[src/rtl/exec_ctrl_pkg.sv]
// Shared types and constants for the single-cycle execution controller.
package exec_ctrl_pkg;

  typedef enum logic [2:0] {
    ST_IDLE     = 3'd0,
    ST_LOAD_MAN = 3'd1,
    ST_LOAD_MEM = 3'd2,
    ST_EXEC     = 3'd3,
    ST_HALT     = 3'd4
  } state_e;

  localparam logic [3:0] HALT_OPC_DEFAULT = 4'hF;

  // Opcode field position inside a 16-bit instruction word
  localparam int unsigned OPC_MSB = 15;
  localparam int unsigned OPC_LSB = 12;

endpackage

[src/rtl/pc_counter.sv]
// Program counter: synchronous reset, hold, wrapping increment and branch load.
module pc_counter #(
  parameter int unsigned PC_W = 8
) (
  input  logic            clk,
  input  logic            reset,
  input  logic            inc_i,
  input  logic            load_i,
  input  logic [PC_W-1:0] target_i,
  output logic [PC_W-1:0] pc_o
);

  logic [PC_W-1:0] pc_q;
  logic [PC_W-1:0] pc_d;

  // Branch load wins over increment; increment wraps naturally at 2^PC_W
  always_comb begin
    pc_d = pc_q;
    if (load_i) begin
      pc_d = target_i;
    end else if (inc_i) begin
      pc_d = pc_q + PC_W'(1);
    end
  end

  always_ff @(posedge clk) begin
    if (reset) begin
      pc_q <= '0;
    end else begin
      pc_q <= pc_d;
    end
  end

  assign pc_o = pc_q;

endmodule

[src/rtl/exec_controller.sv]
// Load/execute sequencer for a Basys-board processor: manual, single-step and
// free-run instruction issue with halt detection on the fetched opcode.
module exec_controller
  import exec_ctrl_pkg::*;
#(
  parameter int unsigned PC_W     = 8,
  parameter logic [3:0]  HALT_OPC = HALT_OPC_DEFAULT
) (
  input  logic            clk,
  input  logic            reset,
  input  logic            manual_req,
  input  logic            step_req,
  input  logic            run_req,
  input  logic            stop_req,
  input  logic [15:0]     imem_data,
  input  logic            branch_taken,
  input  logic [PC_W-1:0] branch_target,
  output logic            sel_basys,
  output logic            sel_mem,
  output logic            exec_en,
  output logic [PC_W-1:0] pc,
  output logic            halted,
  output logic [2:0]      state_dbg
);

  state_e state_q, state_d;
  logic   run_mode_q, run_mode_d;
  logic   stop_pending_q, stop_pending_d;
  logic   from_mem_q, from_mem_d;
  logic   pc_inc;
  logic   pc_load;
  logic   is_halt_c;
  logic   imem_unused;

  assign is_halt_c   = (imem_data[OPC_MSB:OPC_LSB] == HALT_OPC);
  assign imem_unused = ^imem_data[OPC_LSB-1:0];

  always_ff @(posedge clk) begin
    if (reset) begin
      state_q        <= ST_IDLE;
      run_mode_q     <= 1'b0;
      stop_pending_q <= 1'b0;
      from_mem_q     <= 1'b0;
    end else begin
      state_q        <= state_d;
      run_mode_q     <= run_mode_d;
      stop_pending_q <= stop_pending_d;
      from_mem_q     <= from_mem_d;
    end
  end

  // Next state and strobes; only sel_mem looks at the live opcode
  always_comb begin
    state_d        = state_q;
    run_mode_d     = run_mode_q;
    stop_pending_d = stop_pending_q;
    from_mem_d     = from_mem_q;
    sel_basys      = 1'b0;
    sel_mem        = 1'b0;
    exec_en        = 1'b0;
    halted         = 1'b0;
    pc_inc         = 1'b0;
    pc_load        = 1'b0;
    case (state_q)
      ST_IDLE: begin
        if (stop_req) begin
          run_mode_d = 1'b0;
        end else if (manual_req) begin
          state_d    = ST_LOAD_MAN;
          from_mem_d = 1'b0;
        end else if (step_req) begin
          state_d    = ST_LOAD_MEM;
          from_mem_d = 1'b1;
          run_mode_d = 1'b0;
        end else if (run_req) begin
          state_d    = ST_LOAD_MEM;
          from_mem_d = 1'b1;
          run_mode_d = 1'b1;
        end
      end
      ST_LOAD_MAN: begin
        sel_basys = 1'b1;
        state_d   = ST_EXEC;
      end
      ST_LOAD_MEM: begin
        if (stop_req) begin
          stop_pending_d = 1'b1;
        end
        if (is_halt_c) begin
          state_d = ST_HALT;
        end else begin
          sel_mem = 1'b1;
          state_d = ST_EXEC;
        end
      end
      ST_EXEC: begin
        exec_en = 1'b1;
        if (from_mem_q) begin
          pc_load = branch_taken;
          pc_inc  = ~branch_taken;
        end
        // A stop arriving in this very cycle still ends the run
        if (run_mode_q && !stop_pending_q && !stop_req) begin
          state_d = ST_LOAD_MEM;
        end else begin
          state_d        = ST_IDLE;
          run_mode_d     = 1'b0;
          stop_pending_d = 1'b0;
        end
      end
      ST_HALT: begin
        halted = 1'b1;
      end
      default: begin
        state_d = ST_IDLE;
      end
    endcase
  end

  pc_counter #(
    .PC_W(PC_W)
  ) u_pc_counter (
    .clk     (clk),
    .reset   (reset),
    .inc_i   (pc_inc),
    .load_i  (pc_load),
    .target_i(branch_target),
    .pc_o    (pc)
  );

  assign state_dbg = state_q;

endmodule

[config.mk]
export PLATFORM = asap7
export DESIGN_NAME = exec_controller
export DESIGN_NICKNAME = d
export VERILOG_FILES = /design/src/rtl/exec_ctrl_pkg.sv /design/src/rtl/pc_counter.sv /design/src/rtl/exec_controller.sv
export SDC_FILE = /design/constraint.sdc
export NUM_CORES = 1
export LEC_CHECK = 0
export BUFFER_PORTS_ARGS = -buffer_cell BUFx4_ASAP7_75t_R
export CAP_MARGIN = 20
export CORE_MARGIN = 1
export CORE_UTILIZATION = 25
export CORNER = BC
export DETAILED_ROUTE_END_ITERATION = 7
export HOLD_SLACK_MARGIN = 15.0
export PLACE_DENSITY = 0.49
export REMOVE_ABC_BUFFERS = 1
export SETUP_SLACK_MARGIN = 10.0
export SYNTH_ARGS = -nofsm -noshare
export SYNTH_HDL_FRONTEND = slang
export SYNTH_HIERARCHICAL = 1
export SYNTH_MINIMUM_KEEP_SIZE = 0
export SYNTH_SLANG_ARGS = --single-unit
[constraint.sdc]
# times in ps, capacitances in fF
create_clock -name clk -period 275 [get_ports clk]
set_clock_uncertainty 10 [all_clocks]
set_input_delay 13.75 -clock clk [delete_from_list [all_inputs] [get_ports clk]]
set_output_delay 13.75 -clock clk [all_outputs]
set_load 0.5 [all_outputs]
==> results by group <==
Floorplanning
  – Core area: just over 50 sq um
  – Die Area: 85.5 sq um
  – Die Y: 9.24 microns
  – Chip Width: roughly 9.2 microns
  – Io pins: 46
  – Initial Util: 26.0%
  – Row count: 26

Worst setup path
  – Crit path max-delay family: simple AND/OR/NAND/NOR gates
  – Worst setup EP type: register
  – CP max FO: 9
  – Worst path max stage delay: between 60 and 70 ps
  – CP startpoint kind: register
  – Worst Setup Path Type: register to register
  – Worst-path cell chain: INVx5 > AND3x1 > AND3x1 > BUFx3 > NOR2x1 > AO22x1 > AO32x1 > BUFx2
  – Req. time, crit path: around 300 ps
  – Buf/Inv on CP: 3
  – CP arrival: around 260 ps
  – Crit-path slowest cell: DFFHQNx1
  – CP most frequent cell: AND3x1

CTS
  – Clk Latency, worst-skew pair: approximately 32 ps
  – Root Driver: BUFx2
  – Post-CTS sizing: 0
  – Clk slew on worst S/H paths: just under 20 ps
  – CTS sink count: 14
  – CTS HTree Levels: 1
  – TritonCTS clock tree: done
  – Num CTS Buffers: 3
  – Post-CTS Repair Setup Buffers: 0
  – Worst-case clock buffer depth: 2

Logic synthesis
  – Synth area leader: DFFHQNx1
  – Dominant cells by area after synthesis: DFFHQNx1 (31%), AND3x1 (8.0%), INVx1 (6.3%), AO21x1 (4.7%), OR3x1 (4.7%)
  – #FFs+latches synth: 14
  – Syn Area/Cell: 0.118 sq um
  – Netlist Area Pre-Place: ~13 sq um
  – Synthesized instance count: 111
  – Register area share after synthesis: 31.1%
  – Synth async-reset ratio: 0%
  – Most common flop cell mapped by yosys: DFFHQNx1
  – Synth unique cells: 32
  – Top cell type's share of synthesized area: approximately 31%
  – Yosys warnings: 33

Timing
  – Max-slew headroom: between 80 and 90%
  – Final hold violation count: 0
  – Max Transition Viols Final: 0
  – RSZ-0062 raised after global routing: no
  – Hold WS: between 15 and 20 ps
  – Fmax: 4.27 GHz
  – Post-Route Setup TNS: 0 ps
  – Setup violators final: 0
  – Worst slew pin tran: between 60 and 70 ps
  – Final period util: 85.2%
  – Final min period: 234 ps

Power and ir drop
  – Comb power frac: 30.8%
  – Switching part of the total: between 20% and 30%
  – Internal power: ~0.15 mW
  – Leak: about 13 nW
  – Clock share of power: ~25%
  – Switching Power: 0.0540 mW
  – Sequential share of power: 44.0%
  – Peak VDD IR: roughly 1500 uV
  – Power Density: ~9900 nW/um^2

Outcome
  – Outcome: finished, final reports clean

Global route
  – Number of global-route vias before repair: roughly 1200
  – First-pass GRT wire length: approximately 510 microns
  – Overall Global Routing Usage: about 4.6%
  – Total grt overflow: 0
  – Pin count of the biggest net entering global routing: 10

Place
  – Dpl hpwl: about 240 microns
  – I/O Buffers: 33
  – Placer Congestion: ~0.51

Job
  – Max_cap viols: 0

Finish
  – Diode count: 0
  – Layout Nets: around 210
  – Share of cells above drive strength 1: ~53%
  – Most common cell after layout, fill and taps aside: BUFx4
  – Most frequent cells in the layout: BUFx4 (33), BUFx2 (28), INVx1 (19)
  – Synth-to-Final Area Change: 52.8%

Routing
  – Final wirelength: about 300 microns
  – Drt via density: roughly 5.2
  – DRT Pass-1 Iters: 3
  – Post-DRT Antenna Nets: 0
  – # DRC: 0
  – WL/cell: roughly 1.4 microns
  – Initial DRC count: 15
  – Vias: approximately 1200

Min path
  – Hold Path Class: input port to register
## per-layer routing
metal / vias up / track usage [%] / share of wire (%) / wire length, microns
M1: 496 / - / - / -
M2: 616 / 9.66 / 43 / 131
M7: - / 0 / 0 / 0
M5: 0 / 1.68 / 2.6 / 8
M6: 0 / 0 / 0 / 0
M3: 59 / 8.44 / 43 / 133
M4: 8 / 2.64 / 11 / 33
## what timing repair did
action / CTS / global route
setup endpoints to repair: 0 / 0
hold buffers: 25 / 0
endpoints found under the hold margin: 14 / 0
## final cells by class
cell class / instances / area (sq um)
Fill cell: 257 / 30.4
Multi-Input combinational cell: 72 / 7.57
Timing Repair Buffer: 61 / 5.45
Sequential cell: 14 / 4.08
Tap cell: 52 / 1.52
Inverter: 22 / 1.09
Clock buffer: 4 / 0.335
## worst paths after layout
path	from	end	slack, ps	cells after the start
worst max-delay path	state_dbg[0]	u_pc_counter/pc_o[7]	41	8
worst min-delay path	manual_req	state_dbg[0]	16	4
worst max register to register	state_dbg[0]	u_pc_counter/pc_o[7]	41	8
worst min register to register	stop_pending_q	stop_pending_q	43	2
## stage by stage
stage | power (mW) | setup WS, ps | utilization (%) | cells | area (sq um)
after detailed placement | 0.145 | 49.4 | 35.5 | 196 | 17.9
final | 0.199 | 40.7 | 39.8 | 225 | 20.0
after floorplan | 0.123 | 48.4 | - | 108 | 12.7
after global placement | 0.146 | 49.0 | 35.5 | 196 | 17.9
after global routing | 0.205 | 34.7 | 39.8 | 225 | 20.0
after CTS | 0.201 | 41.1 | 39.8 | 225 | 20.0
## power by group through the flow
stage / clock, mW / sequential [mW] / combinational [mW]
after floorplan: 0 / 0.0915 / 0.0318
after global placement: 0 / 0.0908 / 0.0549
after detailed placement: 0 / 0.0907 / 0.0548
after CTS: 0.0513 / 0.0877 / 0.0618
after global routing: 0.0526 / 0.0879 / 0.0642
final: 0.0501 / 0.0876 / 0.0614
## registers in the layout, summed over array words and instances (netlist names)
signal / flops
stop_pending_q: 1
state_dbg: 3
u_pc_counter/pc_o: 8
run_mode_q: 1
from_mem_q: 1
## cell usage after synthesis (all sizes together), types with 2 or more instances
cell / number
AND2: 6
AO21: 7
AND3: 14
AOI21: 3
INV: 22
OR3: 9
OR2: 3
OA211: 2
NOR2: 4
XNOR2: 3
OR4: 2
NAND2: 5
AND4: 2
DFFHQN: 14
BUF: 3
OA21: 5
AO32: 2
## worst min-delay path: stages
cell and delay, ps:
BUFx2 10, BUFx4 18, AND3x1 13, OA21x2 16
## cells by family (layout without fill, tap and decap cells)
family / Yosys count / in the layout / share of synthesized area (%)
flops: 14 / 14 / 31.1
xor+xnor: 3 / 3 / 3.78
compound gates: 23 / 23 / 19.9
simple gates: 46 / 46 / 34.0
buf+inv: 25 / 87 / 11.2
Note: power is estimated with default switching activity, not from simulation.
